## src/rtl/lighting_pkg.sv

```systemverilog
// Shared definitions for the smart lighting controller front end.
//   filt_state_t    : state of a stable (debounce / glitch) filter
//   DEF_*           : default filter thresholds, in clock cycles
//   max2()          : helper used to size filter counters
package lighting_pkg;

    typedef enum logic {
        STABLE  = 1'b0,
        PENDING = 1'b1
    } filt_state_t;

    localparam int DEF_DEBOUNCE_CYCLES = 500;
    localparam int DEF_PIR_ON_CYCLES   = 3;
    localparam int DEF_PIR_OFF_CYCLES  = 3;

    function automatic int max2(input int a, input int b);
        return (a > b) ? a : b;
    endfunction

endpackage

```

## src/rtl/stable_filter.sv

```systemverilog
// Stable filter: the output level follows sync_in only after sync_in has
// disagreed with the current level for a full threshold of consecutive
// cycles. Shorter disagreements are dropped without any output effect.
//   clk     : system clock
//   rst     : asynchronous active-low reset
//   sync_in : already-synchronized input
//   level   : filtered level (registered)
//   rise    : one-cycle pulse in the first cycle level reads 1
//   fall    : one-cycle pulse in the first cycle level reads 0
module stable_filter
    import lighting_pkg::*;
#(
    parameter int ON_CYCLES  = DEF_PIR_ON_CYCLES,   // threshold while level=0
    parameter int OFF_CYCLES = DEF_PIR_OFF_CYCLES   // threshold while level=1
) (
    input  logic clk,
    input  logic rst,
    input  logic sync_in,
    output logic level,
    output logic rise,
    output logic fall
);

    localparam int CNT_W = $clog2(max2(ON_CYCLES, OFF_CYCLES) + 1);
    localparam logic [CNT_W-1:0] ON_T  = CNT_W'(ON_CYCLES);
    localparam logic [CNT_W-1:0] OFF_T = CNT_W'(OFF_CYCLES);

    filt_state_t      state, state_d;
    logic [CNT_W-1:0] cnt, cnt_d, cnt_inc, thr;
    logic             level_d, rise_d, fall_d, flip;

    // Threshold depends on which direction we are trying to move.
    assign thr     = level ? OFF_T : ON_T;
    // cnt stays below thr, so the increment cannot overflow CNT_W.
    assign cnt_inc = cnt + CNT_W'(1);
    assign flip    = (cnt_inc == thr);

    always_comb begin
        state_d = state;
        cnt_d   = cnt;
        level_d = level;
        rise_d  = 1'b0;
        fall_d  = 1'b0;
        case (state)
            STABLE: begin
                if (sync_in != level) begin
                    // A threshold of 1 resolves on the very first mismatch.
                    if (flip) begin
                        level_d = ~level;
                        rise_d  = ~level;
                        fall_d  = level;
                        cnt_d   = '0;
                    end else begin
                        state_d = PENDING;
                        cnt_d   = cnt_inc;
                    end
                end
            end
            PENDING: begin
                if (sync_in == level) begin
                    state_d = STABLE;
                    cnt_d   = '0;
                end else if (flip) begin
                    state_d = STABLE;
                    cnt_d   = '0;
                    level_d = ~level;
                    rise_d  = ~level;
                    fall_d  = level;
                end else begin
                    cnt_d   = cnt_inc;
                end
            end
            default: begin
                state_d = STABLE;
                cnt_d   = '0;
            end
        endcase
    end

    always_ff @(posedge clk or negedge rst) begin
        if (!rst) begin
            state <= STABLE;
            cnt   <= '0;
            level <= 1'b0;
            rise  <= 1'b0;
            fall  <= 1'b0;
        end else begin
            state <= state_d;
            cnt   <= cnt_d;
            level <= level_d;
            rise  <= rise_d;
            fall  <= fall_d;
        end
    end

endmodule

```

## src/rtl/input_conditioner.sv

```systemverilog
// Input conditioner for the lighting controller: synchronizes the raw push
// button and PIR sensor, debounces the button and glitch-filters the PIR.
//   clk           : system clock
//   rst           : asynchronous active-low reset
//   push_button   : raw, bouncy button (asynchronous)
//   infravermelho : raw PIR sensor (asynchronous)
//   btn_level     : debounced button level
//   btn_press     : one-cycle pulse on debounced rising edge
//   btn_release   : one-cycle pulse on debounced falling edge
//   motion        : filtered motion level
//   motion_rise   : one-cycle pulse when motion goes 0->1
module input_conditioner
    import lighting_pkg::*;
#(
    parameter int DEBOUNCE_CYCLES = DEF_DEBOUNCE_CYCLES,
    parameter int PIR_ON_CYCLES   = DEF_PIR_ON_CYCLES,
    parameter int PIR_OFF_CYCLES  = DEF_PIR_OFF_CYCLES
) (
    input  logic clk,
    input  logic rst,
    input  logic push_button,
    input  logic infravermelho,
    output logic btn_level,
    output logic btn_press,
    output logic btn_release,
    output logic motion,
    output logic motion_rise
);

    localparam int NUM_CH = 2;
    localparam int CH_BTN = 0;
    localparam int CH_PIR = 1;

    logic [NUM_CH-1:0] raw, meta, sync;
    logic              pir_fall_unused;

    assign raw[CH_BTN] = push_button;
    assign raw[CH_PIR] = infravermelho;

    // Two-flop synchronizer per channel; meta may go metastable, sync is clean.
    always_ff @(posedge clk or negedge rst) begin
        if (!rst) begin
            meta <= '0;
            sync <= '0;
        end else begin
            meta <= raw;
            sync <= meta;
        end
    end

    stable_filter #(
        .ON_CYCLES  (DEBOUNCE_CYCLES),
        .OFF_CYCLES (DEBOUNCE_CYCLES)
    ) u_btn_filt (
        .clk     (clk),
        .rst     (rst),
        .sync_in (sync[CH_BTN]),
        .level   (btn_level),
        .rise    (btn_press),
        .fall    (btn_release)
    );

    // The controller has no use for the motion falling edge.
    stable_filter #(
        .ON_CYCLES  (PIR_ON_CYCLES),
        .OFF_CYCLES (PIR_OFF_CYCLES)
    ) u_pir_filt (
        .clk     (clk),
        .rst     (rst),
        .sync_in (sync[CH_PIR]),
        .level   (motion),
        .rise    (motion_rise),
        .fall    (pir_fall_unused)
    );

endmodule

```

## config.mk

```make
export PLATFORM = asap7
export DESIGN_NAME = input_conditioner
export DESIGN_NICKNAME = d
export VERILOG_FILES = /design/src/rtl/lighting_pkg.sv /design/src/rtl/stable_filter.sv /design/src/rtl/input_conditioner.sv
export SDC_FILE = /design/constraint.sdc
export NUM_CORES = 1
export LEC_CHECK = 0
export BUFFER_PORTS_ARGS = -buffer_cell BUFx2_ASAP7_75t_R
export CAP_MARGIN = 0
export CORE_MARGIN = 1
export CORE_UTILIZATION = 35
export CORNER = BC
export CTS_BUF_LIST = BUFx8_ASAP7_75t_R
export DETAILED_ROUTE_END_ITERATION = 6
export PLACE_DENSITY = 0.55
export SKIP_LAST_GASP = 1
export SLEW_MARGIN = 20
export SYNTH_ARGS = -nofsm -noshare
export SYNTH_HDL_FRONTEND = slang
export SYNTH_SLANG_ARGS = --single-unit
```

## constraint.sdc

```tcl
# times in ps, capacitances in fF
create_clock -name clk -period 540 [get_ports clk]
set_input_delay 108 -clock clk [delete_from_list [all_inputs] [get_ports clk]]
set_output_delay 108 -clock clk [all_outputs]
set_load 1 [all_outputs]
```

==> metrics, run 1 <==
Max-Cap Viols=0; GPL Wtd Cong=~0.48; CTS resizes=0; sequential share of the synthesized area=between 50% and 60%; Hold Crit Depth=1; diode count=0; CTS H-tree depth=1; Worst-path clk slew=~15 ps; kind of critical path=reg2out; drt via density=a little over 5; Layout Nets=roughly 140; num rows=23; largest net degree at the start of global routing=23; Core Area=between 40 and 50 sq um; Post-Synthesis Cells=~100; asr flop ratio synth=100%; Leakage=about 7.7 nW; WL/cell=around 1.3 um; Root Buffer=BUFx8; drt drc=0; WP data required=around 430 ps; worst-path maximum fanout=3; vias in the first global route=892; DRT Pass-1 Iters=2; Placed Cells=175; number of synthesis warnings=1; CTS tree=built; DP HPWL=approximately 170 um; status=completed; postcts setup bufs=0; Final ANT Viol Nets=0; RSZ-0062 raised after global routing=no; Slew @ Worst Pin=~70 ps; number of library cell types mapped by synthesis=24; reg2reg setup slack=352 ps; Final Hold Fails=0; PortBufs=8; type of the worst min-delay path=reg2reg; Detailed Route WL=around 230 um; main flop type after synthesis=DFFASRHQNx1; crit end category=output pin; Slew Limit Fails=0; HP Start=meta[1]$_DFF_PN0_; FF-to-FF path depth=5; Iteration-0 DRC Markers=21; fraction of layout cells with a size suffix above 1=22.6%; Starting Density=37.1%; IO Pins=9; CP startpoint kind=flip-flop; first-pass GRT wire length=roughly 400 um; Hold EP=sync[1]$_DFF_PN0_; CP startpoint=u_btn_filt.level$_DFFE_PN0P_; Die Ht=between 8 and 9 um; Syn-to-layout area delta=21.6%; Post-CTS Hold Buffers=0; Clk Latency, worst-skew pair=about 35 ps; fmax=between 4 and 5 GHz; Tmin final=222 ps; post-route clock period utilization=around two fifths; final setup TNS=0 ps; clk_skew=between 2 and 3 ps; PD cells=7810 nW/um^2; Seq cells post-synth=22; arrival time worst endpoint=114 ps; clk sinks=22; worst r2r src=u_btn_filt.cnt[0]$_DFFE_PN0P_; Setup violations, final=0; VDD IR max=around 0.0018 V; Non-Filler Instances=around 180; cts bufs inserted=3; Die Width=roughly 8.5 um; grt ovf=0; Die Area=around 73 sq um; Max-slew headroom=approximately four fifths; detailed-route via count=~920; Max clock buf depth=2; syn avg cell area=~0.15 sq um; Post-Syn Area=14.9 sq um; FF-to-FF End=u_btn_filt.cnt[8]$_DFFE_PN0P_; GRT Util Overall=about 4.5%
-- synth_stat cells, types with 2 or more instances --
library cell / instances / area (sq um)
AND3x1: 5 / 0.437
AND4x1: 4 / 0.408
AO21x1: 10 / 0.875
AO21x2: 5 / 0.510
DFFASRHQNx1: 22 / 8.34
INVx1: 22 / 0.962
NAND2x1: 4 / 0.350
NOR2x1: 2 / 0.175
OA21x2: 4 / 0.408
OR2x2: 6 / 0.525
OR3x1: 4 / 0.350
OR4x1: 2 / 0.204
-- layer usage --
metal	routed length [um]	track usage, %	up-vias
M7	0	0	-
M6	0	0	0
M5	3	1.24	0
M4	13	1.60	6
M3	116	8.79	38
M2	93	10.6	505
M1	-	-	373
-- flip-flops by register name, summed over array words and instances (netlist names) --
| register | flops |
|---|---|
| u_btn_filt.cnt | 9 |
| meta | 2 |
| sync | 2 |
| u_pir_filt.cnt | 2 |
| u_btn_filt.fall | 1 |
| u_btn_filt.level | 1 |
| u_btn_filt.rise | 1 |
| u_btn_filt.state | 1 |
| u_pir_filt.level | 1 |
| u_pir_filt.rise | 1 |
| u_pir_filt.state | 1 |
-- worst max-delay path, cell delays in order (launching register included) --
cell and delay [ps]:
DFFASRHQNx1 48, INVx1 15, BUFx2 16
-- kinds of logic (layout without fill, tap and decap cells) --
family                 Yosys count  count (layout)  share of synthesized area (%)
flip-flops                      22              22                           55.8
other                            1              22                          0.293
AND/OR/NAND/NOR                 30              30                           18.5
AO/OA/AOI/OAI                   23              23                           15.3
XOR/XNOR                         2               2                           2.15
buffers and inverters           24              34                           7.90
-- per-stage QoR --
stage	utilization (%)	total power, W	hold WS, ps	instance area (sq um)	setup slack, ps
after floorplan	-	0.0000920	30.8	15.9	360
after detailed placement	43.7	0.0000966	31.1	17.6	355
after CTS	45.1	0.000143	31.3	18.2	318
after global routing	45.1	0.000148	31.9	18.2	315
after global placement	43.7	0.0000958	30.9	17.6	355
final	45.1	0.000142	31.0	18.2	318
-- worst max-delay path by stage --
stage	endpoint	depth (start not counted)
CTS	btn_level	2
global route	btn_level	2
finish	btn_level	2
floorplan	u_btn_filt.cnt[6]$_DFFE_PN0P_	6
detailed placement	u_btn_filt.cnt[8]$_DFFE_PN0P_	5
global placement	u_btn_filt.cnt[8]$_DFFE_PN0P_	5
-- layout by cell type (no fill, tap or decap) --
master        n
OAI21x1       1
NOR2x1        2
AND5x1        1
OAI22x1       1
AND3x1        5
AOI21x1       1
AO21x2        5
AND4x1        4
OR5x1         1
DFFASRHQNx1  22
OR2x2         6
XOR2x2        1
INVx3         1
XNOR2x2       1
INVx1        22
AO21x1       10
NAND2x1       4
AO32x1        1
BUFx2         8
OR3x1         4
OA21x2        4
AND2x2        1
TIEHIx1      22
BUFx8         3
OR4x1         2
-- area by class of cell --
cell class	instances	area (sq um)
inverter	22	0.962
sequential	22	8.34
tap	46	1.34
clock inverter	1	0.0729
fill	207	22.1
timing repair buffer	8	0.583
clock buffer	3	0.525
multi-input combinational	55	5.38
tie	22	0.962
-- power by group --
| part | internal (W) | leakage (nW) | switching [W] |
|---|---|---|---|
| Clock | 0.0000262 | 0.506 | 0.0000203 |
| Sequential | 0.0000537 | 2.38 | 0.00000879 |
| Combinational | 0.0000154 | 4.80 | 0.0000176 |
Note: power is estimated with default switching activity, not from simulation.
==> inputs of run 2 (changes only) <==
--- a/config.mk
+++ b/config.mk
@@ -5,6 +5,7 @@
 export SDC_FILE = /design/constraint.sdc
 export NUM_CORES = 1
 export LEC_CHECK = 0
+export ABC_AREA = 1
 export BUFFER_PORTS_ARGS = -buffer_cell BUFx2_ASAP7_75t_R
 export CAP_MARGIN = 0
 export CORE_MARGIN = 1
@@ -12,7 +13,7 @@
 export CORNER = BC
 export CTS_BUF_LIST = BUFx8_ASAP7_75t_R
 export DETAILED_ROUTE_END_ITERATION = 6
-export PLACE_DENSITY = 0.55
+export PLACE_DENSITY = 0.57
 export SKIP_LAST_GASP = 1
 export SLEW_MARGIN = 20
 export SYNTH_ARGS = -nofsm -noshare
==> constraint.sdc (replaced) <==
# times in ps, capacitances in fF
create_clock -name clk -period 180 [get_ports clk]
set_input_delay 36 -clock clk [delete_from_list [all_inputs] [get_ports clk]]
set_output_delay 36 -clock clk [all_outputs]
set_load 1 [all_outputs]
==> run 2 against run 1 <==
Against the previous run: the flow now finishes with violations (setup timing); die area up 8.5%; cell area up 21%; synthesized cell count up 9.8%; clock power rose to 3.0 times the previous value; critical endpoint is now u_btn_filt.cnt[5]$_DFFE_PN0P_; largest power group unchanged.
==> metrics, run 2 <==
status=finished with violations; failing checks=setup timing; RSZ-0062 raised after global routing=yes; Max-Cap Viols=0 (unchanged); cell mode on critical path=OAI21x1; type of the worst min-delay path=in2async; diode count=0 (unchanged); synth top area cells=DFFASRHQNx1 (50%), INVx1 (6.3%), NOR2x1 (6.3%); IO Pins=9 (unchanged); kind of critical path=reg2reg; syn avg cell area=0.148 sq um (+1.2%); CP top delay family=simple AND/OR/NAND/NOR gates; num rows=25 (+8.7%); Die Width=8.89 um (+4.1%); max reg flops=9 (unchanged); Tmin final=~180 ps; clk_skew=1.84 ps (-0.704 ps); main flop type after synthesis=DFFASRHQNx1; asr flop ratio synth=100% (unchanged); most common cell after layout, fill and taps aside=INVx1; VDD IR max=0.00533 V (+200%); GRT Util Overall=4.07% (-0.46 points); worst-path maximum fanout=6 (+3); Slew Limit Fails=0 (unchanged); Final Hold Fails=0 (unchanged); buffers plus inverters on the worst setup path=1 (-1); Starting Density=35.9% (-1.3 points); Setup violations, final=5 (+5); Core Area=46.3 sq um (+15%); GPL Wtd Cong=0.487 (+2.2%); grt ovf=0 (unchanged); Root Buffer=BUFx8; fmax=between 5 and 6 GHz; top-area cell type share of the netlist area=50.2% (-5.6 points); reg2reg setup slack=-4 ps (-356 ps); Worst path slowest cell=DFFASRHQNx1; Max clock buf depth=2 (unchanged); PD cells=20000 nW/um^2 (+160%); WP depth=7 (+5); Leakage=11.1 nW (+44%); Post-Synthesis Cells=112 (+9.8%); final setup TNS=-16.9 ps (-16.9 ps); drt drc=0 (unchanged); CTS tree=built; worst r2r src=u_btn_filt.cnt[0]$_DFFE_PN0P_; Clk Latency, worst-skew pair=34 ps (about the same); Die Area=79.0 sq um (+8.5%); Worst path max stage delay=49 ps (+2 ps); Max-slew headroom=77.7% (-0.44 points); wire length on M2=100 um (+7.5%); Syn-to-layout area delta=32.0%; Final ANT Viol Nets=0 (unchanged); most frequent cells in the layout=INVx1 (24), DFFASRHQNx1 (22), TIEHIx1 (22); Top reg by flops=u_btn_filt.cnt; largest net degree at the start of global routing=23 (unchanged); detailed-route via count=1018 (+10%); CTS H-tree depth=1 (unchanged); PortBufs=8 (unchanged); WP data required=200 ps (-232 ps); drt via density=4.71 (-8.5%); Worst-path clk slew=13 ps (-2 ps); Detailed Route WL=237 um (+4.4%); M3 WL post-DR=118 um (+1.7%); M4 WL=13 um (unchanged); post-route clock period utilization=102%; fin util=47.4% (+2.2 points); Final WS setup=-3.65 ps (-321 ps); DP HPWL=188 um (+11%); crit-path cells=BUFx3 -> NOR3x1 -> AND3x2 -> NOR2x2 -> NAND2x2 -> OAI21x1 -> OAI21x1; first-pass GRT wire length=405 um (+1.3%); Iteration-0 DRC Markers=7 (-67%); Seq cells post-synth=22 (unchanged); most common cell in the netlist=INVx1; sequential share of the synthesized area=50.2% (-5.6 points); arrival time worst endpoint=204 ps (+90 ps); vias in the first global route=955 (+7.1%); number of synthesis warnings=1 (unchanged); Die Ht=8.89 um (+4.1%); Post-synth top cells=INVx1 (24), DFFASRHQNx1 (22), NOR2x1 (12), NAND2x1 (8), OAI21x1 (8); Slew @ Worst Pin=71.3 ps (+1.42 ps); crit end category=flip-flop; fraction of layout cells with a size suffix above 1=31.9% (+9.4 points); FF-to-FF End=u_btn_filt.cnt[5]$_DFFE_PN0P_; FF-to-FF path depth=7 (+2); DRT Pass-1 Iters=2 (unchanged); post-synth top area cell=DFFASRHQNx1; number of library cell types mapped by synthesis=23 (-4.2%); Layout Nets=171 (+24%); WL/cell=1.10 um (-13%); CP startpoint kind=flip-flop; clk sinks=22 (unchanged); cts bufs inserted=3 (unchanged); Post-Syn Area=16.6 sq um (+11%)
[run 2: layer usage]
layer	global-route usage, %	share of wire, %	vias up
M1	-	-	422
M2	9.15	42	559
M3	7.92	50	30
M4	1.37	5.5	7
M5	1.44	1.7	0
M6	0	0	0
M7	0	0	-
[run 2: cell families after synthesis]
| family | count (synthesis) | synth area share [%] |
|---|---|---|
| simple gates | 40 | 25.7 |
| buf+inv | 27 | 7.90 |
| other cells | 1 | 0.263 |
| flops | 22 | 50.2 |
| compound gates | 18 | 11.9 |
| xor+xnor | 4 | 3.95 |
[run 2: cell type report]
| type | count | area, sq um |
|---|---|---|
| clock buffer | 3 | 0.525 |
| sequential | 22 | 8.34 |
| inverter | 26 | 1.17 |
| multi-input combinational | 62 | 6.93 |
| tie | 22 | 0.962 |
| tap | 50 | 1.46 |
| timing repair buffer | 30 | 2.48 |
| fill | 240 | 24.4 |
| clock inverter | 1 | 0.0729 |
[run 2: power breakdown]
group	switching (W)	total [W]	internal, W
logic	0.0000625	0.000118	0.0000555
clock network	0.0000608	0.000139	0.0000786
registers	0.0000187	0.000181	0.000163
total	0.000142	0.000439	0.000297
[run 2: per-stage QoR]
stage / cell area, sq um / cells / hold slack [ps] / setup WS (ps) / power (W)
final: 21.9 / 216 / 10.7 / -3.65 / 0.000439
after global routing: 21.9 / 216 / 9.94 / -9.51 / 0.000454
after detailed placement: 20.8 / 206 / 31.3 / -4.25 / 0.000300
after floorplan: 17.5 / 133 / 19.1 / -14.2 / 0.000273
after global placement: 20.8 / 206 / 31.0 / -0.813 / 0.000296
after CTS: 21.6 / 212 / 11.5 / -3.41 / 0.000439
[run 2: worst max path at each step]
stage                                             start                            end
after floorplan           u_btn_filt.cnt[1]$_DFFE_PN0P_  u_btn_filt.cnt[2]$_DFFE_PN0P_
after global placement    u_btn_filt.cnt[0]$_DFFE_PN0P_  u_btn_filt.cnt[4]$_DFFE_PN0P_
after detailed placement  u_btn_filt.cnt[0]$_DFFE_PN0P_  u_btn_filt.cnt[5]$_DFFE_PN0P_
after CTS                 u_btn_filt.cnt[0]$_DFFE_PN0P_  u_btn_filt.cnt[6]$_DFFE_PN0P_
after global routing      u_btn_filt.cnt[0]$_DFFE_PN0P_  u_btn_filt.cnt[6]$_DFFE_PN0P_
final                     u_btn_filt.cnt[0]$_DFFE_PN0P_  u_btn_filt.cnt[5]$_DFFE_PN0P_
[run 2: worst reg2reg max path, delay by kind of cell (launching register included)]
family,cells,stage delay (ps)
buf+inv,1,20
flops,1,49
compound gates,2,36
simple gates,4,64
[run 2: what timing repair did]
| item | in CTS | in global routing |
|---|---|---|
| hold buffers | 2 | 0 |
| setup buffers | 0 | 4 |
| gates resized for setup | 1 | 0 |
| setup endpoints to repair | 6 | 7 |
| hold endpoints to repair | 2 | 0 |
| pin swaps | 2 | 3 |
==> inputs of run 3 (changes only) <==
--- a/config.mk
+++ b/config.mk
@@ -14,6 +14,7 @@
 export CTS_BUF_LIST = BUFx8_ASAP7_75t_R
 export DETAILED_ROUTE_END_ITERATION = 6
 export PLACE_DENSITY = 0.57
+export SKIP_CTS_REPAIR_TIMING = 1
 export SKIP_LAST_GASP = 1
 export SLEW_MARGIN = 20
 export SYNTH_ARGS = -nofsm -noshare
==> run 3 against run 2 <==
Against the previous run: the run still ends with setup timing unresolved; highest routed layer unchanged; count of clock-buffer cells in the layout unchanged; sequential power is essentially flat; clock skew decreased by 0.22 ps; clock power barely moved; critical endpoint unchanged; critical path depth unchanged.
==> metrics, run 3 (synthesized netlist as in run 2, its figures left out) <==
status=finished with violations; failing checks=setup timing; Final WS setup=-3.08 ps (+0.571 ps); Leakage=11.5 nW (+4.0%); Layout fillers=240 (unchanged); GRT Util Overall=4.07% (unchanged); most frequent cells in the layout=INVx1 (23), BUFx3 (23), DFFASRHQNx1 (22), TIEHIx1 (22), NOR2x1 (12); Detailed Route WL=245 um (+3.4%); CP startpoint kind=flip-flop; PD cells=19700 nW/um^2 (-1.4%); RSZ-0062 raised after global routing=yes; Core Area=46.3 sq um (unchanged); Worst path slowest cell=DFFASRHQNx1; CP startpoint=u_btn_filt.cnt[0]$_DFFE_PN0P_; wire length on M2=102 um (+2.0%); WP data required=200 ps (about the same); cell mode on critical path=OAI21x1; clk sinks=22 (unchanged); cts bufs inserted=3 (unchanged); DP Area=20.8 sq um (unchanged); largest net degree at the start of global routing=23 (unchanged); CTS H-tree depth=1 (unchanged); VDD IR max=0.00534 V (about the same); crit end category=flip-flop; diode count=0 (unchanged); Final ANT Viol Nets=0 (unchanged); buffers plus inverters on the worst setup path=1 (unchanged); Post-Place Worst Slack=-4.25 ps (unchanged); Clk Latency, worst-skew pair=34 ps (about the same); Tmin final=183 ps (-0.571 ps); CP top delay family=simple AND/OR/NAND/NOR gates; num rows=25 (unchanged); Starting Density=35.9% (unchanged); Worst-path clk slew=13 ps (about the same); fin util=48.2% (+0.82 points); PortBufs=8 (unchanged); drt drc=0 (unchanged); M3 WL post-DR=124 um (+5.1%); Iteration-0 DRC Markers=9 (+2); worst-path maximum fanout=6 (unchanged); Top reg by flops=u_btn_filt.cnt; Die Width=8.89 um (unchanged); Non-Filler Instances=219 (+1.4%); fmax=5.46 GHz (+0.31%); detailed-route via count=1054 (+3.5%); Die Area=79.0 sq um (unchanged); Final Hold Fails=0 (unchanged); fin area=22.3 sq um (+1.7%); Max clock buf depth=2 (unchanged); Slew Limit Fails=0 (unchanged); first-pass GRT wire length=404 um (-0.25%); DRT Pass-1 Iters=2 (unchanged); vias in the first global route=958 (+0.31%); Layout Nets=174 (+1.8%); post-route clock period utilization=102% (-0.32 points); worst r2r src=u_btn_filt.cnt[0]$_DFFE_PN0P_; FF-to-FF path depth=7 (unchanged); max reg flops=9 (unchanged); clk_skew=1.62 ps (-0.222 ps); CTS tree=built; kind of critical path=reg2reg; M4 WL=14 um (+7.7%); GPL Wtd Cong=0.487 (unchanged); Setup violations, final=5 (unchanged); Max-slew headroom=77.6% (-0.15 points); Placed Cells=206 (unchanged); WP depth=7 (unchanged); crit-path cells=BUFx3 -> NOR3x1 -> AND3x4 -> NOR2x2 -> NAND2x2 -> OAI21x1 -> OAI21x1; Die Ht=8.89 um (unchanged); Max-Cap Viols=0 (unchanged); WL/cell=1.12 um (+2.0%); Slew @ Worst Pin=71.8 ps (+0.490 ps); grt ovf=0 (unchanged); Syn-to-layout area delta=34.3%; DP HPWL=188 um (unchanged); fraction of layout cells with a size suffix above 1=33.7% (+1.8 points); Hold WS=10.7 ps (-0.0171 ps); arrival time worst endpoint=203 ps (about the same); Worst path max stage delay=50 ps (about the same); IO Pins=9 (unchanged); drt via density=4.81 (+2.1%); type of the worst min-delay path=in2async; Root Buffer=BUFx8
==> run 3: cell count changes in the layout (fill, tap and decap cells not counted) <==
cell    delta
BUFx3      +3
AND3x2     -1
AND3x4     +1
INVx1      -1
INVx2      +1
==> run 3: per-layer routing <==
layer  track usage, %  vias up  share of wire, %
M7                  0        -                 0
M2               9.15      593                42
M5               1.44        0               1.6
M4               1.37        7               5.7
M3               7.92       26                51
M1                  -      428                 -
M6                  0        0                 0
==> run 3: worst paths after layout <==
check / end / slack, ps
max reg2reg: u_btn_filt.cnt[5]$_DFFE_PN0P_ / -3
min in group clk: meta[0]$_DFF_PN0_ / 11
min reg2reg: sync[0]$_DFF_PN0_ / 31
max in group asynchronous: u_pir_filt.cnt[1]$_DFFE_PN0P_ / 155
max: u_btn_filt.cnt[5]$_DFFE_PN0P_ / -3
min: u_btn_filt.cnt[3]$_DFFE_PN0P_ / 11
==> run 3: final cells by class <==
type	instances	area, sq um	area share (%)
Sequential cell	22	8.34	37.4
Multi-Input combinational cell	62	7.03	31.5
Timing Repair Buffer	33	2.74	12.3
Tap cell	50	1.46	6.54
Inverter	26	1.18	5.29
Tie cell	22	0.962	4.31
Clock buffer	3	0.525	2.35
Clock inverter	1	0.0729	0.327
==> run 3: stage by stage <==
step	total power, W	setup TNS (ps)
after CTS	0.000438	-30.0
after global placement	0.000296	-3.75
after detailed placement	0.000300	-19.3
after floorplan	0.000273	-82.2
final	0.000440	-14.1
after global routing	0.000456	-42.6
==> run 3: power breakdown <==
group	switching (W)	internal, W
Clock	0.0000609	0.0000786
Combinational	0.0000628	0.0000561
Sequential	0.0000191	0.000163
